### config.mk
export PLATFORM = asap7
export DESIGN_NAME = lii_tx_serializer
export DESIGN_NICKNAME = d
export VERILOG_FILES = /design/src/rtl/lii_pkg.sv /design/src/rtl/lii_tx_serializer.sv
export SDC_FILE = /design/constraint.sdc
export NUM_CORES = 1
export LEC_CHECK = 0
export ABC_CLOCK_PERIOD_IN_PS = 2320
export BUFFER_PORTS_ARGS = -buffer_cell BUFx2_ASAP7_75t_R
export CORE_MARGIN = 1
export CORE_UTILIZATION = 50
export CORNER = TC
export DETAILED_ROUTE_END_ITERATION = 6
export HOLD_SLACK_MARGIN = 3.0
export PLACE_DENSITY_LB_ADDON = 0.12
export SLEW_MARGIN = 10
export SYNTH_ARGS = -nofsm -noshare
export SYNTH_HDL_FRONTEND = slang
export SYNTH_SLANG_ARGS = --single-unit
### constraint.sdc
# times in ps, capacitances in fF
create_clock -name aclk -period 2320 [get_ports aclk]
set_clock_uncertainty 5 [all_clocks]
set_input_delay 580 -clock aclk [delete_from_list [all_inputs] [get_ports aclk]]
set_output_delay 580 -clock aclk [all_outputs]
set_load 3 [all_outputs]
### src/rtl/lii_pkg.sv
// -----------------------------------------------------------------------------
// lii_pkg
// Shared definitions for the LII phy adapters:
//   LII_ID_W       - width of the src/dst routing IDs on every flit
//   lii_nbeats()   - number of PW-bit flits needed to carry a DW-bit word
//   lii_sideband_t - per-flit sideband {src, dst, last}
// -----------------------------------------------------------------------------
package lii_pkg;

  localparam int LII_ID_W = 8;

  // Flit count for a word: ceil(dw / pw).
  function automatic int lii_nbeats(input int dw, input int pw);
    return (dw + pw - 1) / pw;
  endfunction

  typedef struct packed {
    logic [LII_ID_W-1:0] src;
    logic [LII_ID_W-1:0] dst;
    logic                last;
  } lii_sideband_t;

endpackage

### src/rtl/lii_tx_serializer.sv
// -----------------------------------------------------------------------------
// lii_tx_serializer
// Transmit-side LII phy adapter. Takes one DW-bit word per handshake from a
// kernel output stream and emits it as NBEATS = ceil(DW/PW) flits of PW bits,
// LSB slice first, with the top slice zero-padded above DW.
//
// Ports:
//   aclk, arst      - clock, asynchronous active-high reset
//   s_tdata/s_tvalid/s_tready
//                   - kernel word stream (input side)
//   lii_out_tdata/lii_out_tvalid/lii_out_tready
//                   - flit stream (output side)
//   lii_out_src/dst - constant routing IDs (SRC_ID/DST_ID), driven in reset too
//   lii_out_tlast   - high on the final flit of a word
//   busy            - FSM state visibility: high while in SEND
//
// Handshake semantics (both streams): a transfer happens on a rising edge
// where valid and ready are both high. Once valid is high, the source holds
// its data (and tlast) unchanged until that transfer; valid never depends on
// ready. The only combinational input-to-output path is s_tready, which
// depends on lii_out_tready so a new word can be accepted in the same cycle
// the last flit of the current word leaves (zero-bubble back-to-back).
// -----------------------------------------------------------------------------
module lii_tx_serializer
  import lii_pkg::*;
#(
  parameter int                  DW     = 384,
  parameter int                  PW     = 64,
  parameter logic [LII_ID_W-1:0] SRC_ID = 8'h00,
  parameter logic [LII_ID_W-1:0] DST_ID = 8'h00
) (
  input  logic                aclk,
  input  logic                arst,
  input  logic [DW-1:0]       s_tdata,
  input  logic                s_tvalid,
  output logic                s_tready,
  output logic [PW-1:0]       lii_out_tdata,
  output logic                lii_out_tvalid,
  input  logic                lii_out_tready,
  output logic [LII_ID_W-1:0] lii_out_src,
  output logic [LII_ID_W-1:0] lii_out_dst,
  output logic                lii_out_tlast,
  output logic                busy
);

  localparam int NBEATS = lii_nbeats(DW, PW);
  localparam int HW     = NBEATS * PW;
  localparam int BW     = (NBEATS > 1) ? $clog2(NBEATS) : 1;
  localparam logic [BW-1:0] LAST_BEAT = BW'(NBEATS - 1);

  typedef enum logic {
    ST_IDLE = 1'b0,
    ST_SEND = 1'b1
  } state_t;

  state_t        r_state;
  logic [BW-1:0] r_beat;
  logic [HW-1:0] r_hold;   // shifts right one slice per flit; low PW bits are on the wire

  logic          w_send;
  logic          w_last;
  logic          w_flit_hs;
  logic          w_accept;
  lii_sideband_t w_sb;

  assign w_send    = (r_state == ST_SEND);
  assign w_last    = w_send && (r_beat == LAST_BEAT);
  assign w_flit_hs = w_send && lii_out_tready;

  // Gated by arst so the kernel never sees ready while the block is held in reset.
  assign s_tready  = !arst && (!w_send || (w_last && lii_out_tready));
  assign w_accept  = s_tvalid && s_tready;

  always_ff @(posedge aclk or posedge arst) begin
    if (arst) begin
      r_state <= ST_IDLE;
      r_beat  <= '0;
      r_hold  <= '0;
    end else if (w_accept) begin
      // Covers both the IDLE start and the last-flit/new-word overlap.
      r_state <= ST_SEND;
      r_beat  <= '0;
      r_hold  <= HW'(s_tdata);
    end else if (w_flit_hs) begin
      if (w_last) begin
        r_state <= ST_IDLE;
        r_beat  <= '0;
        r_hold  <= '0;
      end else begin
        r_beat  <= r_beat + 1'b1;
        r_hold  <= r_hold >> PW;
      end
    end
  end

  assign w_sb = '{src: SRC_ID, dst: DST_ID, last: w_last};

  assign lii_out_tdata  = r_hold[PW-1:0];
  assign lii_out_tvalid = w_send;
  assign busy           = w_send;
  assign lii_out_tlast  = w_sb.last;
  assign lii_out_src    = w_sb.src;
  assign lii_out_dst    = w_sb.dst;

endmodule
# After elaboration in Yosys (flattened, before gate mapping)
# Index checks and enable logic that the tools add are counted.
[totals] in_bits=388 ff_bits=388
[op_classes] n_mux=9 add_sub_neg=1 n_reduce_logical=11 n_eq_ne=1
[op_table] operator="$mux W384" n=2
[op_table] operator="$mux W320" n=1
[op_table] operator="$mux W3" n=3
[op_table] operator="$logic_and A1 B1 Y1" n=5
[op_table] operator="$reduce_bool A2 Y1" n=2
[op_table] operator="$add A3 B1 Y3 const B" n=1
[op_table] operator="$eq A3 B3 Y1 const B" n=1
[op_table] operator="$mux W1" n=3
[op_table] operator="$logic_not A1 Y1" n=2
[op_table] operator="$reduce_and A2 Y1" n=1
[op_table] operator="$logic_or A1 B1 Y1" n=1

# Longest topological paths before layout
# Gate-level depths: netlist of run 1.
[logic_depth] depth_word=8 depth_mapped=6 depth_no_buf=4

# Worst setup path after synthesis of run 1
# Ideal clock, no wire load.
[synth_timing] path_type="in2out" from="input arst" to="output s_tready" cell_stages=2 setup_slack_ps=475.0 arrival_time_ps=1260.0 path_cell_list="INVx2 AND2x2"
[synth_via] elab_chain_len=2
[synth_rtl] element="start, declared" line="lii_tx_serializer.sv:33" source="input logic arst,"
[synth_rtl] element="$logic_not A1 Y1 (no source line)"
[synth_rtl] element="$logic_and A1 B1 Y1" line="lii_tx_serializer.sv:71" source="assign s_tready = !arst && (!w_send || (w_last && lii_out_tready));"
[synth_rtl] element="end, declared" line="lii_tx_serializer.sv:36" source="output logic s_tready,"
# Every way passes these cells.

# Worst setup path in the final report of run 1
[layout_timing] from="input lii_out_tready" to="output s_tready"
[layout_via] elab_chain_len=3
[layout_rtl] element="start, declared" line="lii_tx_serializer.sv:39" source="input logic lii_out_tready,"
[layout_rtl] element="$logic_and A1 B1 Y1" line="lii_tx_serializer.sv:71"
[layout_rtl] element="$logic_or A1 B1 Y1" line="lii_tx_serializer.sv:71"
[layout_rtl] element="$logic_and A1 B1 Y1" line="lii_tx_serializer.sv:71"
# Every way passes these cells.

==> metrics.yaml, run 1 <==
power_mw: 0.6977
cts_buffers: 22
required_ps: 1735
die_y_um: 25.25
syn2layout_area_growth_pct: 18.72
vias_per_cell: 7.643
setup_tns_ps: 0
dpl.hpwl_mm: 4.994
die_area_um2: 637.3
grt_pass1_vias: 17150
fin_crit_ps: 1356
hold_ws_ps: 60.73
hold_viol_final: 0
ioPinCount: 472
cts-hold-fix-buffers: 0
async_flop_share: 1.000
tightest_slew_ps: 270.7
maxClockFrequency_ghz: 0.7373
gp_congestion: 0.6039
finalWirelength_mm: 6.975
ant_nets: 0
syn_avg_cell_area_um2: 0.1601
final.period_utilization: 0.5846
synth_common_cells: "407 x INVx1, 388 x DFFASRHQNx1, 202 x AO221x1"
fin_area_um2: 320.8
synth-compound-area-share: 0.2521
cts_sinks: 388
ys_top_cells_by_area: "DFFASRHQNx1 54%, AO221x1 11%, INVx1 6.6%, NOR2x1 6.2%, AO222x2 5.2%"
synth.most_common_cell: "INVx1"
synth-simple-area-share: 0.07479
netlist.area_leader.share: 0.5444
cts_setup_buffers: 0
clk_pin_slew_ps: 17
root_buffer: "BUFx8"
outcome: "finished, final reports clean"
relSlewSlack: 0.1541
cts_resized: 0
rsz0062_at_grt: "false"
ir_drop_uv: 874.3
drive_above_1_share: 0.2627
regArea_um2: 147.1
numPortBuffers: 455
die-width_um: 25.25
synthCells: 1688
clk_latency_ps: 95
wl_m2_mm: 2.602
worstSetupEndpointType: "output pin"
hold_start: "r_hold[297]$_DFFE_PP0P_"
ys.flop_type: "DFFASRHQNx1"
min_path_type: "reg2reg"
fp-row-count: 85
critPathLaunchType: "input pin"
yosys.area_share.adder: 0
start_util: 0.5082
track_usage: 0.1277
wl_per_cell_um: 2.736
final_core_util: 0.6033
setup_violations: 0
drt-pass1-iter-count: 4
fin_nets: 2752
synth_comb_area_leader: "compound AO/OA/AOI/OAI gates"
wl_m4_mm: 1.022
syn_area_um2: 270.2
synth_xor_area_frac: 0.0005936
powerDensity_nw_per_um2: 2175
leakage_nw: 186.6
seq_area_frac_synth: 0.5444
diodes: 0
r2r_start: "busy$_DFFE_PP0P_"
maxCapViolations: 0
drcViolationCount: 0
drt-initial-drc-count: 890
worstPathArrival_ps: 771
via_count: 19480
nFillCells: 2790
grt_pass1_wl_mm: 10.27
ys_types: 32
htree_levels: 1
synth_largest_area_cell: "DFFASRHQNx1"
wl_m3_mm: 2.698
ys_ff_latch: 388
critical_path_class: "in2out"
yosys_warnings: 1
startpoint: "lii_out_tready"
clk_path_buf_depth: 3
path_max_fanout: 40
multi_input_area_um2: 88.49
dpl_cell_area_um2: 311.1
cts_tree: "built"
grt_max_degree: 161
gr-total-overflow: 0
core_um2: 531.7
report.final.slew_viol_count: 0
==> power breakdown <==
group | switching (mW) | internal (mW) | total (mW)
combinational | 0.146 | 0.108 | 0.254
clock | 0.0704 | 0.0770 | 0.147
sequential | 0.0382 | 0.258 | 0.296
total | 0.254 | 0.443 | 0.698
==> stage by stage <==
| step | cells | setup WS (ps) |
|---|---|---|
| finish | 2549 | 963.7 |
| global route | 2549 | 958.5 |
| CTS | 2548 | 966.1 |
| detailed placement | 2509 | 966.6 |
| global placement | 2509 | 968.3 |
| floorplan | 2090 | 475.0 |
==> worst paths after layout <==
check | cells after the start | to | slack, ps
min in group asynchronous | 2 | r_hold[37]$_DFFE_PP0P_ | 485
max | 4 | s_tready | 964
min reg2reg | 1 | r_hold[297]$_DFFE_PP0P_ | 61
min | 1 | r_hold[297]$_DFFE_PP0P_ | 61
max in group asynchronous | 6 | r_hold[327]$_DFFE_PP0P_ | 1460
max reg2reg | 6 | r_hold[7]$_DFFE_PP0P_ | 1647
==> routing by layer <==
metal,vias up,global-route usage
M1,6779,-
M2,10660,0.3264
M3,1675,0.2000
M4,363,0.04760
M5,4,0.07234
M6,2,0
M7,-,0
==> cells in the final DEF, fill, tap and decap left out, types with 3 or more instances in the layout <==
| master | count |
|---|---|
| AND2x2 | 3 |
| AO21x1 | 11 |
| AO221x1 | 202 |
| AO222x2 | 80 |
| AO32x1 | 64 |
| AOI221x1 | 58 |
| BUFx10 | 4 |
| BUFx16f | 20 |
| BUFx2 | 457 |
| BUFx3 | 10 |
| BUFx6f | 4 |
| BUFx8 | 7 |
| DFFASRHQNx1 | 388 |
| INVx1 | 407 |
| INVx3 | 3 |
| INVx4 | 3 |
| NAND2x1 | 3 |
| NOR2x1 | 193 |
| OA211x2 | 9 |
| OA221x2 | 10 |
| OR3x1 | 20 |
| TIEHIx1 | 388 |
| TIELOx1 | 16 |
==> cells by family after synthesis <==
family                    count (synthesis)
buffers and inverters                   630
xor gates and xnor gates                  1
DFF                                     388
other                                     2
AOI/OAI and AO/OA                       439
and+or+nand+nor                         228
==> worst max-delay path: stages <==
cell and delay, ps:
BUFx2 23, AO31x2 94, AND2x2 47, BUFx2 25
==> final cells by class <==
type                            instances  area share
Timing Repair Buffer                  471      0.1100
Clock inverter                          7    0.002727
Tap cell                              170     0.01545
Clock buffer                           32     0.02618
Inverter                              409     0.05618
Sequential cell                       388      0.4585
Multi-Input combinational cell        668      0.2759
Tie cell                              404     0.05509
==> registers in the layout, indices dropped and copies added (netlist names) <==
register	flops
busy	1
r_beat	3
r_hold	384
Note: power is estimated with default switching activity, not from simulation.
==> run 2: changes to the inputs <==
--- a/config.mk
+++ b/config.mk
@@ -5,7 +5,7 @@
 export SDC_FILE = /design/constraint.sdc
 export NUM_CORES = 1
 export LEC_CHECK = 0
-export ABC_CLOCK_PERIOD_IN_PS = 2320
+export ABC_CLOCK_PERIOD_IN_PS = 1220
 export BUFFER_PORTS_ARGS = -buffer_cell BUFx2_ASAP7_75t_R
 export CORE_MARGIN = 1
 export CORE_UTILIZATION = 50
==> constraint.sdc (replaced) <==
# times in ps, capacitances in fF
create_clock -name aclk -period 1220 [get_ports aclk]
set_clock_uncertainty 5 [all_clocks]
set_input_delay 305 -clock aclk [delete_from_list [all_inputs] [get_ports aclk]]
set_output_delay 305 -clock aclk [all_outputs]
set_load 3 [all_outputs]
==> metrics.yaml, run 2 (synthesized netlist as in run 1, its figures left out) <==
outcome: "finished, final reports clean"
nFillCells: 2758  # -1.1%
drt-initial-drc-count: 931  # +4.6%
track_usage: 0.1279  # about the same
drive_above_1_share: 0.2636  # +0.0009286
mostFrequentLayoutCells: "458 x BUFx2, 407 x INVx1, 388 x DFFASRHQNx1, 388 x TIEHIx1, 202 x AO221x1"
cts_buffers: 22  # unchanged
htree_levels: 1  # unchanged
hold_viol_final: 0  # unchanged
finalWirelength_mm: 6.991  # +0.23%
maxClockFrequency_ghz: 1.236
fin_crit_ps: 808.8
globalRoutem3Util: 0.2059  # +0.005941
cts_setup_buffers: 0  # unchanged
slowest_delay_ps: 61  # -33 ps
wl_per_cell_um: 2.739  # +0.11%
hold_ws_ps: 60.01  # -0.7149 ps
cts_sinks: 388  # unchanged
regArea_um2: 147.1  # unchanged
grt_pass1_vias: 17320  # +0.96%
combPwrFrac: 0.366  # +0.002
report.final.slew_viol_count: 0  # unchanged
cts_resized: 0  # unchanged
worstSetupEndpointType: "output pin"
multi_input_area_um2: 88.49  # unchanged
final.period_utilization: 0.6630
vias_per_cell: 7.665  # +0.28%
grt_util_m4: 0.04663  # -0.0009653
cpMaxStageDelayCell: "AND2x2"
clk_pin_slew_ps: 15  # about the same
layout_setup_ws_ps: 411.2  # -552.6 ps
leakage_nw: 192.5  # +3.2%
path_max_fanout: 78  # +95%
mostFrequentLayoutCell: "BUFx2"
relSlewSlack: 0.1916  # +0.03754
switchingPower_mw: 0.4819  # +89%
maxCapViolations: 0  # unchanged
via_count: 19560  # +0.40%
cp_cell_sequence: "BUFx2, INVx11, AND2x2, BUFx2"
dpl.hpwl_mm: 4.913  # -1.6%
rsz0062_at_grt: "false"
gr-total-overflow: 0  # unchanged
die_area_um2: 637.3  # unchanged
drt-pass1-iter-count: 5  # +1
clockPowerShare: 0.213  # +0.002
start_util: 0.5082  # unchanged
final_core_util: 0.6075  # +0.004169
cts_tree: "built"
worstPathArrival_ps: 499  # -272 ps
syn2layout_area_growth_pct: 19.54
cts-hold-fix-buffers: 0  # unchanged
busiest_layer: "M2"
clk_path_buf_depth: 3  # unchanged
dp_slack_ps: 399.2  # -567.5 ps
setup_violations: 0  # unchanged
core_um2: 531.7  # unchanged
diodes: 0  # unchanged
root_buffer: "BUFx8"
ir_drop_uv: 1521  # +74%
grt_util_m2: 0.3269  # +0.0004827
fp-row-count: 85  # unchanged
cpMostUsedCell: "BUFx2"
critPathLaunchType: "input pin"
largest_reg_flops: 384  # unchanged
regMostFlops: "r_hold"
placedCellCount: 2506  # -0.12%
swShare: 0.3608  # -0.003951
drcViolationCount: 0  # unchanged
gp_congestion: 0.5968  # -1.2%
grt_max_degree: 219  # +36%
finalNonFillerCells: 2552  # +0.12%
numPortBuffers: 455  # unchanged
grt_pass1_wl_mm: 10.32  # +0.57%
min_path_type: "reg2reg"
setup_tns_ps: 0  # unchanged
die-width_um: 25.25  # unchanged
required_ps: 910  # -825 ps
ant_nets: 0  # unchanged
p_int_mw: 0.8536  # +93%
ioPinCount: 472  # unchanged
pwr-share-seq: 0.422  # -0.002
tightest_slew_ps: 258.7  # -12.01 ps
clk_latency_ps: 94  # about the same
fin_nets: 2754  # +0.073%
die_y_um: 25.25  # unchanged
critical_path_class: "in2out"
powerDensity_nw_per_um2: 4135  # +90%
==> run 2: changes by cell type in the layout (fill, tap and decap cells not counted), sizes merged <==
cell and change:
INV -1, CKINVDC -1, BUF +5
==> run 2: power by group through the flow <==
stage	Combinational [mW]	Sequential, mW	Clock (mW)
after global placement	0.476	0.568	0
after CTS	0.483	0.564	0.286
after global routing	0.513	0.570	0.297
final	0.488	0.563	0.284
after floorplan	0.426	0.560	0
after detailed placement	0.482	0.571	0
==> run 2: worst paths after layout <==
| path | from | end | slack [ps] | cells after the start |
|---|---|---|---|---|
| max in group asynchronous | arst | r_hold[59]$_DFFE_PP0P_ | 595 | 6 |
| min in group asynchronous | arst | r_hold[25]$_DFFE_PP0P_ | 213 | 2 |
| hold / removal | r_hold[300]$_DFFE_PP0P_ | r_hold[300]$_DFFE_PP0P_ | 60 | 1 |
| hold reg to reg | r_hold[300]$_DFFE_PP0P_ | r_hold[300]$_DFFE_PP0P_ | 60 | 1 |
| setup / recovery | arst | s_tready | 411 | 4 |
| setup reg to reg | r_beat[0]$_DFFE_PP0P_ | r_hold[291]$_DFFE_PP0P_ | 650 | 8 |
==> run 2: area by class of cell <==
type | count | area share
tap | 170 | 0.01535
tie | 404 | 0.05471
inverter | 409 | 0.05593
clock inverter | 5 | 0.001264
clock buffer | 35 | 0.02749
timing repair buffer | 473 | 0.1159
sequential | 388 | 0.4554
multi-input combinational | 668 | 0.2740
==> run 2: metrics by stage <==
step | instance area, um2 | power, mW
2_1_floorplan | 287.8 | 0.9858
3_3_place_gp | 311.1 | 1.045
3_5_place_dp | 311.1 | 1.053
4_1_cts | 320.4 | 1.333
5_1_grt | 323.0 | 1.380
6_report | 323.0 | 1.336
==> run 2: layer usage <==
layer	up-vias	part of all wire	wire (um)
M1	6784	-	-
M2	10620	0.36	2496
M3	1812	0.40	2808
M4	340	0.16	1096
M5	2	0.085	591
M6	0	0	0
M7	-	0	0
==> run 2: worst max-delay path, delay by kind of cell <==
| family | cells | cell delay [ps] |
|---|---|---|
| buffers and inverters | 3 | 65 |
| and+or+nand+nor | 1 | 61 |
==> run 3: changes to the inputs <==
--- a/config.mk
+++ b/config.mk
@@ -5,7 +5,7 @@
 export SDC_FILE = /design/constraint.sdc
 export NUM_CORES = 1
 export LEC_CHECK = 0
-export ABC_CLOCK_PERIOD_IN_PS = 1220
+export ABC_CLOCK_PERIOD_IN_PS = 847
 export BUFFER_PORTS_ARGS = -buffer_cell BUFx2_ASAP7_75t_R
 export CORE_MARGIN = 1
 export CORE_UTILIZATION = 50
==> constraint.sdc (replaced) <==
# times in ps, capacitances in fF
create_clock -name aclk -period 847 [get_ports aclk]
set_clock_uncertainty 5 [all_clocks]
set_input_delay 211.75 -clock aclk [delete_from_list [all_inputs] [get_ports aclk]]
set_output_delay 211.75 -clock aclk [all_outputs]
set_load 3 [all_outputs]
==> metrics.yaml, run 3 (synthesized netlist as in run 1, its figures left out) <==
fp-row-count: 85  # unchanged
powerDensity_nw_per_um2: 5926  # +43%
tightest_slew_ps: 342.5  # +83.82 ps
switchingPower_mw: 0.6906  # +43%
worstSetupEndpointType: "flop"
regMostFlops: "r_hold"
multi_input_area_um2: 88.49  # unchanged
combPwrFrac: 0.367  # about the same
setup_tns_ps: 0  # unchanged
drt-pass1-iter-count: 6  # +1
die_area_um2: 637.3  # unchanged
drive_above_1_share: 0.2636  # unchanged
min_path_type: "reg2reg"
mostFrequentLayoutCells: "457 x BUFx2, 407 x INVx1, 388 x DFFASRHQNx1, 388 x TIEHIx1, 202 x AO221x1"
track_usage: 0.1269  # -0.0009461
root_buffer: "BUFx8"
clockPowerShare: 0.206  # -0.007
cts_setup_buffers: 0  # unchanged
gr-total-overflow: 0  # unchanged
drcViolationCount: 0  # unchanged
nFillCells: 2835  # +2.8%
die-width_um: 25.25  # unchanged
htree_levels: 1  # unchanged
finalWirelength_mm: 6.916  # -1.1%
cts-hold-fix-buffers: 0  # unchanged
relSlewSlack: -0.07031  # -0.2619
dpl.hpwl_mm: 5.059  # +3.0%
maxClockFrequency_ghz: 1.534
cts_resized: 0  # unchanged
numPortBuffers: 455  # unchanged
violations: "max-slew violations"
regArea_um2: 147.1  # unchanged
final.period_utilization: 0.7695
leakage_nw: 189.3  # -1.7%
grt_max_degree: 196  # -11%
syn2layout_area_growth_pct: 19.02
clk_pin_slew_ps: 16  # about the same
worstPathArrival_ps: 716  # +217 ps
maxCapViolations: 0  # unchanged
critical_path_class: "in2reg"
critPathLaunchType: "input pin"
clk_path_buf_depth: 3  # unchanged
mostFrequentLayoutCell: "BUFx2"
cts_tree: "built"
fin_nets: 2758  # +0.15%
core_um2: 531.7  # unchanged
die_y_um: 25.25  # unchanged
cts_buffers: 22  # unchanged
start_util: 0.5082  # unchanged
report.final.slew_viol_count: 46  # +46
drt-initial-drc-count: 744  # -20%
clk_latency_ps: 96  # +2 ps
ant_nets: 0  # unchanged
grt_pass1_vias: 17460  # +0.79%
pwr-share-seq: 0.427  # +0.005
cts_sinks: 388  # unchanged
setup_violations: 0  # unchanged
ir_drop_uv: 2260  # +49%
gp_congestion: 0.5980  # +0.20%
largest_reg_flops: 384  # unchanged
required_ps: 911  # about the same
hold_viol_final: 0  # unchanged
grt_pass1_wl_mm: 10.21  # -1.1%
vias_per_cell: 7.620  # -0.58%
ioPinCount: 472  # unchanged
diodes: 0  # unchanged
wl_per_cell_um: 2.710  # -1.1%
fin_crit_ps: 651.8
swShare: 0.3624  # +0.001610
path_max_fanout: 195  # +150%
rsz0062_at_grt: "false"
via_count: 19450  # -0.58%
outcome: "complete, but fails checks"
p_int_mw: 1.215  # +42%
hold_ws_ps: 60.01  # +0.0003000 ps
==> run 3: final timing paths <==
check | startpoint | endpoint | slack (ps) | cells after the start
max reg2reg | r_beat[0]$_DFFE_PP0P_ | r_hold[0]$_DFFE_PP0P_ | 379 | 6
max in group asynchronous | arst | r_hold[251]$_DFFE_PP0P_ | 418 | 4
min reg2reg | r_hold[111]$_DFFE_PP0P_ | r_hold[111]$_DFFE_PP0P_ | 60 | 1
min in group asynchronous | arst | r_hold[25]$_DFFE_PP0P_ | 127 | 2
min | r_hold[111]$_DFFE_PP0P_ | r_hold[111]$_DFFE_PP0P_ | 60 | 1
max | arst | r_hold[152]$_DFFE_PP0P_ | 195 | 6
==> run 3: per-layer routing <==
metal	global-route usage	up-vias	routed length (um)
M1	-	6788	-
M2	0.3160	10560	2473
M3	0.2144	1766	2848
M4	0.04603	332	1021
M5	0.06103	0	573
M6	0	0	0
M7	0	-	0
==> run 3: layout make-up <==
| class | count | area share |
|---|---|---|
| Tie cell | 404 | 0.05495 |
| Multi-Input combinational cell | 668 | 0.2752 |
| Tap cell | 170 | 0.01542 |
| Timing Repair Buffer | 477 | 0.1137 |
| Clock buffer | 32 | 0.02612 |
| Inverter | 409 | 0.05618 |
| Clock inverter | 4 | 0.001133 |
| Sequential cell | 388 | 0.4574 |
==> run 3: power groups by stage <==
| stage | Sequential [mW] | Combinational, mW | Clock [mW] |
|---|---|---|---|
| final | 0.814 | 0.699 | 0.393 |
| after global routing | 0.823 | 0.734 | 0.411 |
| after CTS | 0.814 | 0.697 | 0.397 |
| after detailed placement | 0.825 | 0.695 | 0 |
| after global placement | 0.822 | 0.686 | 0 |
| after floorplan | 0.806 | 0.614 | 0 |
==> run 3: critical path, stage by stage <==
cell and delay (ps):
BUFx2 26, INVx11 17, NAND2x1 134, OA21x2 53
BUFx10 38, AO221x1 68
==> run 3: per-stage QoR <==
step / util / area [um2] / setup slack [ps] / std cells / power (mW)
after floorplan: - / 287.8 / 57.21 / 2090 / 1.419
after global placement: 0.5867 / 311.9 / 220.4 / 2514 / 1.508
after detailed placement: 0.5867 / 311.9 / 209.6 / 2514 / 1.520
after CTS: 0.6032 / 320.7 / 263.5 / 2550 / 1.908
after global routing: 0.6049 / 321.6 / 229.5 / 2552 / 1.969
final: 0.6049 / 321.6 / 195.2 / 2552 / 1.906
